==> src/rtl/color_index_decode_if.sv <==
// color_index_decode_if
// Groups the pixel input stream and the decoded output stream of
// color_index_decode.
//   in_*  : RGB pixel input with valid/ready handshake and start-of-frame
//   out_* : decoded index beat with valid/ready handshake
// master: the side that supplies pixels and consumes decoded beats.
// slave : the decoder itself.
interface color_index_decode_if;
  logic       in_valid;
  logic       in_ready;
  logic       in_sof;
  logic [7:0] in_r;
  logic [7:0] in_g;
  logic [7:0] in_b;
  logic       out_valid;
  logic       out_ready;
  logic       out_sof;
  logic [7:0] out_h;
  logic       out_mismatch;
  logic [7:0] out_spread;

  modport master (
    output in_valid, in_sof, in_r, in_g, in_b, out_ready,
    input  in_ready, out_valid, out_sof, out_h, out_mismatch, out_spread
  );

  modport slave (
    input  in_valid, in_sof, in_r, in_g, in_b, out_ready,
    output in_ready, out_valid, out_sof, out_h, out_mismatch, out_spread
  );
endinterface

==> src/rtl/color_index_decode.sv <==
// color_index_decode
// Inverts the pseudo-color map (R = H, G = folded 2H, B = ~H) back to the
// 8-bit index H. Three channel estimates are formed, sorted, and the median
// is emitted; the spread (max - min) flags pixels that are not map colors.
// A per-frame mismatch counter supports loopback self-check.
// Ports:
//   clk         : rising-edge clock
//   rst         : asynchronous active-high reset
//   pix         : pixel in / decoded beat out stream (slave side)
//   err_count_o : mismatches so far in the current frame (saturating)
//   err_frame_o : final mismatch count of the previous frame
module color_index_decode #(
  parameter int TOL   = 4,
  parameter int CNT_W = 16
) (
  input  logic                 clk,
  input  logic                 rst,
  color_index_decode_if.slave  pix,
  output logic [CNT_W-1:0]     err_count_o,
  output logic [CNT_W-1:0]     err_frame_o
);

  localparam logic [7:0] TOL_B = TOL[7:0];

  logic             en;

  logic             v1_q, sof1_q;
  logic [7:0]       hr_q, hg_q, hb_q;
  logic [7:0]       hg_d;

  logic             v2_q, sof2_q;
  logic [7:0]       med_q, max_q, min_q;
  logic [7:0]       lo_ab, hi_ab, med_d, max_d, min_d;
  logic [7:0]       spread_d;

  logic             v3_q, sof3_q, mis3_q;
  logic [7:0]       h3_q, spread3_q;

  logic [CNT_W-1:0] err_count_q, err_count_d;
  logic [CNT_W-1:0] err_frame_q, err_frame_d;

  // Whole pipeline advances together; stalls only when the output beat is held.
  assign en           = !v3_q || pix.out_ready;
  assign pix.in_ready = en;

  // Green carries 2H, folded (inverted) when H[7] is set; the LSB of the
  // stored value tells which half we are in.
  assign hg_d = pix.in_g[0] ? {1'b1, ~pix.in_g[7:1]} : {1'b0, pix.in_g[7:1]};

  always_comb begin
    lo_ab = (hr_q < hg_q) ? hr_q : hg_q;
    hi_ab = (hr_q < hg_q) ? hg_q : hr_q;
    max_d = (hi_ab > hb_q) ? hi_ab : hb_q;
    min_d = (lo_ab < hb_q) ? lo_ab : hb_q;
    if (hb_q > hi_ab) begin
      med_d = hi_ab;
    end else if (hb_q < lo_ab) begin
      med_d = lo_ab;
    end else begin
      med_d = hb_q;
    end
  end

  assign spread_d = max_q - min_q;

  always_ff @(posedge clk or posedge rst) begin
    if (rst) begin
      v1_q      <= 1'b0;
      sof1_q    <= 1'b0;
      hr_q      <= '0;
      hg_q      <= '0;
      hb_q      <= '0;
      v2_q      <= 1'b0;
      sof2_q    <= 1'b0;
      med_q     <= '0;
      max_q     <= '0;
      min_q     <= '0;
      v3_q      <= 1'b0;
      sof3_q    <= 1'b0;
      mis3_q    <= 1'b0;
      h3_q      <= '0;
      spread3_q <= '0;
    end else if (en) begin
      v1_q      <= pix.in_valid;
      sof1_q    <= pix.in_valid && pix.in_sof;
      hr_q      <= pix.in_r;
      hg_q      <= hg_d;
      hb_q      <= ~pix.in_b;
      v2_q      <= v1_q;
      sof2_q    <= sof1_q;
      med_q     <= med_d;
      max_q     <= max_d;
      min_q     <= min_d;
      v3_q      <= v2_q;
      sof3_q    <= sof2_q;
      h3_q      <= med_q;
      spread3_q <= spread_d;
      // Bubbles never report a mismatch.
      mis3_q    <= v2_q && (spread_d > TOL_B);
    end
  end

  // The sof beat opens the new frame: snapshot the old count and restart
  // from this beat's own mismatch.
  always_comb begin
    err_count_d = err_count_q;
    err_frame_d = err_frame_q;
    if (v3_q && pix.out_ready) begin
      if (sof3_q) begin
        err_frame_d = err_count_q;
        err_count_d = CNT_W'(mis3_q);
      end else if (mis3_q && (err_count_q != '1)) begin
        err_count_d = err_count_q + 1'b1;
      end
    end
  end

  always_ff @(posedge clk or posedge rst) begin
    if (rst) begin
      err_count_q <= '0;
      err_frame_q <= '0;
    end else begin
      err_count_q <= err_count_d;
      err_frame_q <= err_frame_d;
    end
  end

  assign pix.out_valid    = v3_q;
  assign pix.out_sof      = sof3_q;
  assign pix.out_h        = h3_q;
  assign pix.out_spread   = spread3_q;
  assign pix.out_mismatch = mis3_q;
  assign err_count_o      = err_count_q;
  assign err_frame_o      = err_frame_q;

endmodule

==> src/flat_wrapper.sv <==
// flat-port wrapper written by rule: the top's interface ports become plain ports
module color_index_decode_flat 
#(
  parameter int TOL   = 4,
  parameter int CNT_W = 16
)
  (clk, rst, err_count_o, err_frame_o, pix_in_valid, pix_in_sof, pix_in_r, pix_in_g, pix_in_b, pix_out_ready, pix_in_ready, pix_out_valid, pix_out_sof, pix_out_h, pix_out_mismatch, pix_out_spread);
  color_index_decode_if pix_i ();
  input  logic clk;
  input  logic rst;
  output logic [CNT_W-1:0] err_count_o;
  output logic [CNT_W-1:0] err_frame_o;
  input wire logic [$bits(pix_i.in_valid)-1:0] pix_in_valid;
  input wire logic [$bits(pix_i.in_sof)-1:0] pix_in_sof;
  input wire logic [$bits(pix_i.in_r)-1:0] pix_in_r;
  input wire logic [$bits(pix_i.in_g)-1:0] pix_in_g;
  input wire logic [$bits(pix_i.in_b)-1:0] pix_in_b;
  input wire logic [$bits(pix_i.out_ready)-1:0] pix_out_ready;
  output wire logic [$bits(pix_i.in_ready)-1:0] pix_in_ready;
  output wire logic [$bits(pix_i.out_valid)-1:0] pix_out_valid;
  output wire logic [$bits(pix_i.out_sof)-1:0] pix_out_sof;
  output wire logic [$bits(pix_i.out_h)-1:0] pix_out_h;
  output wire logic [$bits(pix_i.out_mismatch)-1:0] pix_out_mismatch;
  output wire logic [$bits(pix_i.out_spread)-1:0] pix_out_spread;
  assign pix_i.in_valid = pix_in_valid;
  assign pix_i.in_sof = pix_in_sof;
  assign pix_i.in_r = pix_in_r;
  assign pix_i.in_g = pix_in_g;
  assign pix_i.in_b = pix_in_b;
  assign pix_i.out_ready = pix_out_ready;
  assign pix_in_ready = pix_i.in_ready;
  assign pix_out_valid = pix_i.out_valid;
  assign pix_out_sof = pix_i.out_sof;
  assign pix_out_h = pix_i.out_h;
  assign pix_out_mismatch = pix_i.out_mismatch;
  assign pix_out_spread = pix_i.out_spread;
  color_index_decode #(.TOL(TOL), .CNT_W(CNT_W)) u_core (.clk(clk), .rst(rst), .pix(pix_i), .err_count_o(err_count_o), .err_frame_o(err_frame_o));
endmodule
==> config.mk <==
export PLATFORM = asap7
export DESIGN_NAME = color_index_decode_flat
export DESIGN_NICKNAME = d
export VERILOG_FILES = /design/src/rtl/color_index_decode_if.sv /design/src/rtl/color_index_decode.sv /design/src/flat_wrapper.sv
export SDC_FILE = /design/constraint.sdc
export NUM_CORES = 1
export LEC_CHECK = 0
export BUFFER_PORTS_ARGS = -buffer_cell BUFx2_ASAP7_75t_R
export CORE_ASPECT_RATIO = 0.5
export CORE_MARGIN = 1
export CORE_UTILIZATION = 25
export CORNER = TC
export CTS_BUF_LIST = BUFx8_ASAP7_75t_R BUFx16f_ASAP7_75t_R
export DETAILED_ROUTE_END_ITERATION = 7
export PLACE_DENSITY = 0.51
export SETUP_SLACK_MARGIN = 20.0
export SLEW_MARGIN = 40
export SYNTH_ARGS = -nofsm -noshare
export SYNTH_HDL_FRONTEND = slang
export SYNTH_SLANG_ARGS = --single-unit
==> constraint.sdc <==
# times in ps, capacitances in fF
create_clock -name clk -period 1330 [get_ports clk]
set_input_delay 266 -clock clk [delete_from_list [all_inputs] [get_ports clk]]
set_output_delay 266 -clock clk [all_outputs]
set_load 1 [all_outputs]
==> results.cfg, run 1 <==
[power_and_ir_drop]
peakVddDrop_mv = 0.912
powerDensity_nw_per_um2 = 4650
p_leak_nw = 68.2

[global_routing]
use_m3_pct = 11.0
m2_usage_pct = 11.6
grtUsagem4_pct = 1.43
top_usage_layer = M2
grt_pass1_wl_um = 3110
globalRoute.totalOverflow = 0
grt_max_degree = 55
grt_pass1_vias = 5991
grt_usage_pct = 5.30

[clock_network]
clock_sinks = 103
root_buffer = BUFx8
cts_buffers = 9
worstSkewPairLatency_ps = 57
cts_tree = done
postCtsSetupBuffers = 0
cts_buffer_depth = 2
path_clk_slew_ps = 18
ctsHoldBuffers = 0
cts_resized = 0
ctsHtreeMaxLevel = 3

[logic_synthesis]
synth_xor_area_share_pct = 4.01
syn_inst = 661
synth-seq-cells = 103
async_flop_share_pct = 100
yosys.area.top_type = DFFASRHQNx1
avgSynthCellArea_um2 = 0.139
synth_warnings = 1
synthFlopType = DFFASRHQNx1
synthAdderAreaFrac_pct = 1.60
yosysTopAreaCellShare_pct = 42.4
synth.distinct_cells = 39
synth_compound_area_share_pct = 25.4
synth_area_um2 = 92.0
seq_area_frac_synth_pct = 42.4
synth_comb_area_leader = compound AO/OA/AOI/OAI gates
synth_area_leaders = DFFASRHQNx1, NAND2x1, AO21x1, OA21x2, INVx1
synth-simple-area-share_pct = 19.4

[critical_path]
r2r_end = u_core.err_count_o[12]
crit_path_end_kind = primary output
crit_arrival_ps = 510
start_kind = primary input
reg2reg_depth = 11
crit_required_ps = 1064
crit_type = primary input to primary output
crit_start = pix_out_ready
cp_max_fo = 52
reg2reg_from = u_core.err_count_o[0]
r2r_setup_slack_ps = 763

[placed_design]
io_buffer_count = 80
gp_congestion = 0.563
dpl.hpwl_um = 1490

[route]
wirelength_um = 1980
vias_per_cell = 6.68
vias = 6402
routedWlPerCell_um = 2.07
drt-initial-drc-count = 175
dr.pass1.iters = 4
drc_errors = 0
drtAntennaViolNets = 0

[flow_run]
drv_cap = 0

[floorplan]
rows = 49
initial_core_util_pct = 25.7
core-area_um2 = 358
ioPinCount = 81
die-area_um2 = 453
die_y_um = 15.6
die_width_um = 29.1

[timing]
rsz0062_at_grt = no
slew_headroom_pct = 44.4
whs_ps = 58.9
final-setup-viol-count = 0
timing.final.crit_share_pct = 58.4
report.final.slew_viol_count = 0
period_needed_ps = 776
fmax_mhz = 1290
finalHoldViolations = 0
finalSetupTns_ps = 0
tightest_slew_ps = 178
skew_ps = 4.76

[final_layout]
fin_nets = 864
antenna_cells = 0
multi_input_area_um2 = 46.3
fill_cells = 1775
area_growth_pct = 16.5
seq_area_um2 = 39.0
final_cell_mix = DFFASRHQNx1, TIEHIx1, INVx1
final_layout_size_suffix_gt1_share_pct = 29.6

[hold_path]
worstHoldStart = u_core.min_q[7]
hold_path.class = flip-flop to flip-flop
hold-path-endpoint = u_core.min_q[7]
worstHoldPathCells = 1

[outcome]
status = finished clean
worst max-delay path, cell delays in order:
cell    delay, ps
BUFx2          20
NOR2x1         11
BUFx3          62
INVx3          90
BUFx2          48
how the worst max path moves through the flow:
| stage | to |
|---|---|
| after floorplan | pix_in_ready |
| after global placement | pix_in_ready |
| after detailed placement | pix_in_ready |
| after CTS | pix_in_ready |
| after global routing | pix_in_ready |
| final | pix_in_ready |
where the power goes:
part           internal (mW)  switching [mW]
Combinational          0.138           0.139
Sequential             0.134          0.0294
Clock                 0.0267          0.0313
cell type report:
cell class / instances / area share (%)
Clock buffer: 10 / 1.63
Tie cell: 103 / 4.20
Sequential cell: 103 / 36.4
Clock inverter: 5 / 0.286
Tap cell: 123 / 3.34
Multi-Input combinational cell: 431 / 43.2
Timing Repair Buffer: 90 / 7.07
Inverter: 93 / 3.85
metrics by stage:
stage | worst slack (ps) | std cells | power [mW] | cell area (um^2) | utilization [%]
after detailed placement | 543 | 937 | 0.444 | 104 | 29.0
after CTS | 543 | 952 | 0.501 | 106 | 29.6
after global routing | 538 | 958 | 0.522 | 107 | 30.0
after floorplan | 681 | 763 | 0.398 | 96.5 | -
after global placement | 544 | 937 | 0.442 | 104 | 29.0
final | 554 | 958 | 0.498 | 107 | 30.0
Yosys cell counts, types with 6 or more instances:
cell,instances
DFFASRHQNx1,103
AO221x1,8
AO32x1,12
OA21x2,49
BUFx2,29
AOI22x1,8
INVx1,93
AND3x1,18
AOI21x1,10
NAND2x1,77
NOR2x1,15
AND2x2,35
AOI221x1,9
OAI21x1,11
AND4x1,8
OA211x2,14
OR3x1,26
OR2x2,6
XOR2x2,10
AO21x1,62
XNOR2x2,13
OR4x1,6
cells by family (layout without fill, tap and decap cells):
logic type,count (synthesis),count (layout)
XOR/XNOR,23,23
adder cells (fa/ha/maj),9,9
AO/OA/AOI/OAI,202,202
AND/OR/NAND/NOR,197,197
other,1,103
buffers and inverters,126,198
flip-flops,103,103
state kept, by name, summed over array words and instances, names as in the netlist, 8 cells and up:
signal	cells
u_core.err_count_o	16
u_core.hb_q	8
u_core.pix.out_spread	8
u_core.min_q	8
u_core.hr_q	8
u_core.hg_q	8
u_core.pix.out_h	8
u_core.max_q	8
u_core.med_q	8
u_core.err_frame_o	16
routing by layer:
metal  wire length (um)  share of wire, %
M2                  826                42
M4                   73               3.7
M3                 1000                50
M6                    0                 0
M7                    0                 0
M5                   83               4.2
Power figures use the tool's default switching activity.
==> run 2: changes to the inputs <==
- clock period: 1330 -> 810 ps (I/O delays scaled with it)
==> run 2 against run 1 <==
Largest power group unchanged; via count grew 0.95%; count of clock-buffer cells in the layout is the same; combinational power up 65%; cell area shrank 0.44%; flip-flop and latch count stayed put; routed wire length up 2.1%; critical endpoint is now u_core.err_count_o[12]; final cell count down 0.10%; first-iteration DRC count is 5.7% lower; sequential share of layout area increased by 0.16 points; clock skew fell by 0.73 ps; global-route usage is 0.16 points higher.
==> results.cfg, run 2 (synthesis results as in run 1) <==
[outcome]
status = finished clean

[timing]
report.final.slew_viol_count = 0
timing.final.ws_setup_ps = 250
fmax_mhz = 1780
timing.final.crit_share_pct = 69.2
finalHoldViolations = 0
period_needed_ps = 560
slew_headroom_pct = 41.4
tightest_slew_ps = 187
rsz0062_at_grt = no
final-setup-viol-count = 0
skew_ps = 4.03
finalSetupTns_ps = 0

[final_layout]
multi_input_area_um2 = 46.3
final_cell_mix = DFFASRHQNx1, TIEHIx1, INVx1
fill_cells = 1728
fin_nets = 862
area_growth_pct = 16.0
final_layout_size_suffix_gt1_share_pct = 29.6
antenna_cells = 0
seq_area_um2 = 39.0

[floorplan]
die_width_um = 29.1
die-area_um2 = 453
die_y_um = 15.6
initial_core_util_pct = 25.7
rows = 49
core-area_um2 = 358
ioPinCount = 81

[route]
dr.pass1.iters = 4
routedWlPerCell_um = 2.12
vias = 6463
drc_errors = 0
wirelength_um = 2030
drtAntennaViolNets = 0
vias_per_cell = 6.75
drt-initial-drc-count = 165

[critical_path]
crit_family = simple AND/OR/NAND/NOR gates
crit_required_ps = 862
cpPeakStageDelay_ps = 82
cp_slowest_cell = DFFASRHQNx1
crit_arrival_ps = 612
cp_max_fo = 11
cpMostUsedCell = OR4x1
critPathBufInv = 0
crit_chain = OR4x1 > OR4x1 > OR3x1 > OR3x1 > OR3x1 > OR4x1 > AND4x1 > NOR2x1 > OR4x1 > OAI21x1 > AO32x1
crit_type = flip-flop to flip-flop
start_kind = flip-flop
crit_path_end_kind = flip-flop

[clock_network]
path_clk_slew_ps = 19
clock_sinks = 103
root_buffer = BUFx8
ctsHoldBuffers = 0
cts_resized = 0
cts_buffer_depth = 2
cts_tree = done
postCtsSetupBuffers = 0
ctsHtreeMaxLevel = 3
worstSkewPairLatency_ps = 58
cts_buffers = 9

[flow_run]
drv_cap = 0

[power_and_ir_drop]
p_leak_nw = 67.4
p_total_uw = 824
powerDensity_nw_per_um2 = 7720
peakVddDrop_mv = 1.46

[global_routing]
grt_usage_pct = 5.46
grt_pass1_wl_um = 3170
grt_pass1_vias = 5972
grt_max_degree = 95
globalRoute.totalOverflow = 0

[placed_design]
dpl.hpwl_um = 1510
gp_congestion = 0.555
io_buffer_count = 80
place_ws_ps = 254

[hold_path]
hold_path.class = flip-flop to flip-flop
## run 2: changes by cell type in the layout (fill, tap and decap cells not counted), sizes merged
| cell | delta |
|---|---|
| BUF | -2 |
| INV | +1 |
## run 2: layout make-up
cell class | instances | share of cell area [%]
clock inverters | 6 | 0.396
tie cells | 103 | 4.22
clock buffers | 10 | 1.64
repair buffers | 88 | 6.55
flip-flops and latches | 103 | 36.6
multi-input cells | 431 | 43.4
well taps | 123 | 3.36
inverters | 93 | 3.86
## run 2: where the power goes
| group | internal (mW) | leakage [nW] | total [mW] | switching (mW) |
|---|---|---|---|---|
| logic | 0.226 | 46.5 | 0.456 | 0.230 |
| registers | 0.220 | 18.1 | 0.269 | 0.0491 |
| clock network | 0.0447 | 2.82 | 0.0984 | 0.0536 |
## run 2: path summary, 6_finish.rpt
path,startpoint,to,slack (ps),cells after the start
hold reg to reg,u_core.med_q[7],u_core.med_q[7],58,1
hold / removal,u_core.med_q[7],u_core.med_q[7],58,1
min in group asynchronous,rst,u_core.err_frame_o[13],115,2
setup / recovery,u_core.err_count_o[0],u_core.err_count_o[12],250,11
max in group asynchronous,rst,u_core.hr_q[3],526,5
setup reg to reg,u_core.err_count_o[0],u_core.err_count_o[12],250,11
## run 2: worst reg2reg max path, delay by kind of cell, from the launching register on
family           cells  stage delay (ps)
AO/OA/AOI/OAI        2               41
flip-flops           1               82
AND/OR/NAND/NOR      9              432
## run 2: per-stage QoR
step / util, % / area [um^2] / cells / hold WS, ps
after floorplan: - / 96.5 / 763 / 56.2
after global placement: 29.0 / 104 / 937 / 58.6
after detailed placement: 29.2 / 104 / 939 / 59.0
after CTS: 29.8 / 107 / 955 / 58.5
after global routing: 29.8 / 107 / 957 / 61.3
final: 29.8 / 107 / 957 / 57.7
## run 2: metal layers
metal,global-route usage (%),vias to the layer above,wire length [um]
M7,0,-,0
M6,0,0,0
M5,1.70,0,78
M4,1.91,76,118
M3,11.1,225,1010
M2,11.9,3693,823
M1,-,2469,-
==> run 3: changes to the inputs <==
- PLACE_DENSITY: 0.51 -> 0.52
- clock period: 810 -> 507 ps (I/O delays scaled with it)
==> run 3 against run 2 <==
Clock skew fell by 0.14 ps; non-clock buffer count rose by 43; combinational power rose by 79%; maximum frequency rose by 16%; flip-flop and latch count did not move; register-to-register slack got worse by 220 ps; clock power rose by 65%; sequential share of layout area fell by 1.7 points; final cell count rose by 4.9%; worst setup slack got worse by 220 ps; critical endpoint is now u_core.med_q[1]; largest cell class unchanged; largest power group unchanged.
==> results.cfg, run 3 (synthesis results as in run 1) <==
[outcome]
status = finished clean

[floorplan]
initial_core_util_pct = 25.7
core-area_um2 = 358
die-area_um2 = 453
die_y_um = 15.6
rows = 49
die_width_um = 29.1
ioPinCount = 81

[power_and_ir_drop]
pwr-share-clk_pct = 11.6
p_seq_share_pct = 30.0
combinationalPowerShare_pct = 58.3
p_total_mw = 1.40
swShare_pct = 39.6
powerDensity_nw_per_um2 = 12500
p_leak_nw = 74.9
power_switching_uw = 553
p_int_uw = 842
peakVddDrop_mv = 2.95

[final_layout]
final_layout_size_suffix_gt1_share_pct = 34.7
final_core_util_pct = 31.3
fill_cells = 1734
fin_nets = 909
area_growth_pct = 21.8
finalInstanceArea_um2 = 112
final_cell_mix = DFFASRHQNx1, TIEHIx1, INVx1
antenna_cells = 0

[timing]
finalHoldViolations = 0
report.final.slew_viol_count = 0
slew_headroom_pct = 50.8
timing.final.crit_share_pct = 95.0
final-setup-viol-count = 0
period_needed_ps = 481
finalSetupTns_ps = 0
tightest_slew_ps = 157
fmax_mhz = 2080
skew_ps = 3.89
timing.final.ws_setup_ps = 25.6
rsz0062_at_grt = yes

[critical_path]
cp_slowest_cell = DFFASRHQNx1
crit_family = compound AO/OA/AOI/OAI gates
crit_path_end_kind = flip-flop
crit_chain = OR2x2 > AO221x1 > AOI211x1 > AOI211x1 > BUFx3 > OR3x1 > OA211x2 > NAND3x1 > OA21x2 > NAND2x2 > BUFx3 > NOR2x1 > OA31x2
crit_arrival_ps = 521
critPathBufInv = 2
crit_type = flip-flop to flip-flop
start_kind = flip-flop
cp_max_fo = 8
crit_required_ps = 546
cpPeakStageDelay_ps = 78

[global_routing]
grt_pass1_vias = 6236
globalRoute.totalOverflow = 0
grt_usage_pct = 5.55
grt_pass1_wl_um = 3240
grt_max_degree = 51

[clock_network]
path_clk_slew_ps = 19
cts_buffers = 9
cts_buffer_depth = 2
cts_tree = done
clock_sinks = 103
ctsHtreeMaxLevel = 3
ctsHoldBuffers = 0
root_buffer = BUFx8
worstSkewPairLatency_ps = 58

[placed_design]
gp_congestion = 0.570
io_buffer_count = 80
place_ws_ps = 5.58
dpl.hpwl_um = 1560
place_area_um2 = 107

[route]
routed-wl-m4_um = 120
dr_wl_m3_um = 1060
dr.pass1.iters = 4
drc_errors = 0
drtAntennaViolNets = 0
routedWlPerCell_um = 2.08
vias = 6688
wirelength_um = 2090
vias_per_cell = 6.66
drt-initial-drc-count = 133
wl_m2_um = 827

[hold_path]
hold_path.class = primary input to async pin

[flow_run]
drv_cap = 0
[run 3: cell types whose count changed in the layout (fill, tap and decap cells not counted), moves of 3 or more]
| cell | before | now |
|---|---|---|
| BUFx3 | 5 | 41 |
| NAND2x2 | 1 | 4 |
| AND4x2 | 0 | 3 |
| AND4x1 | 8 | 5 |
| AO21x1 | 62 | 59 |
| AO21x2 | 0 | 3 |
| BUFx6f | 1 | 6 |
[run 3: worst paths after layout]
| path | start | endpoint | slack, ps | cells past startpoint |
|---|---|---|---|---|
| min in group clk | u_core.med_q[7] | u_core.med_q[7] | 59 | 1 |
| setup / recovery | u_core.hr_q[7] | u_core.med_q[1] | 26 | 13 |
| hold / removal | rst | u_core.err_frame_o[9] | 52 | 2 |
| setup reg to reg | u_core.hr_q[7] | u_core.med_q[1] | 26 | 13 |
| max in group asynchronous | rst | u_core.err_frame_o[1] | 377 | 3 |
| hold reg to reg | u_core.med_q[7] | u_core.med_q[7] | 59 | 1 |
[run 3: per-layer routing]
metal,global-route usage (%),part of all wire (%),up-vias
M3,11.3,51,244
M4,1.91,5.7,80
M7,0,0,-
M6,0,0,0
M5,1.69,3.8,0
M2,12.1,40,3793
M1,-,-,2571
[run 3: power by group through the flow]
stage          Clock [mW]  Sequential (mW)  Combinational [mW]
4_1_cts             0.167            0.421               0.783
6_report            0.162            0.419               0.814
2_1_floorplan           0            0.416               0.629
3_5_place_dp            0            0.427               0.763
3_3_place_gp            0            0.426               0.758
5_1_grt             0.174            0.425               0.858
[run 3: area by class of cell]
type                    instances  area [um^2]  area share (%)
multi-input cells             435         47.3            42.2
flip-flops and latches        103         39.0            34.8
repair buffers                131         11.2            9.97
tie cells                     103         4.51            4.02
inverters                      93         4.13            3.68
well taps                     123         3.59            3.20
clock buffers                  11         1.92            1.72
clock inverters                 5        0.379           0.338
[run 3: timing repair]
action	CTS	global route
endpoints found under the hold margin	0	0
gates cloned	1	4
gates resized for setup	5	16
pin swaps	2	20
setup buffers	8	10
endpoints found under the setup margin	24	30
[run 3: metrics by stage]
| stage | hold slack [ps] | std cells |
|---|---|---|
| after CTS | 48.2 | 990 |
| after global routing | 47.9 | 1004 |
| final | 51.9 | 1004 |
| after global placement | 58.8 | 963 |
| after floorplan | 56.2 | 763 |
| after detailed placement | 59.7 | 965 |
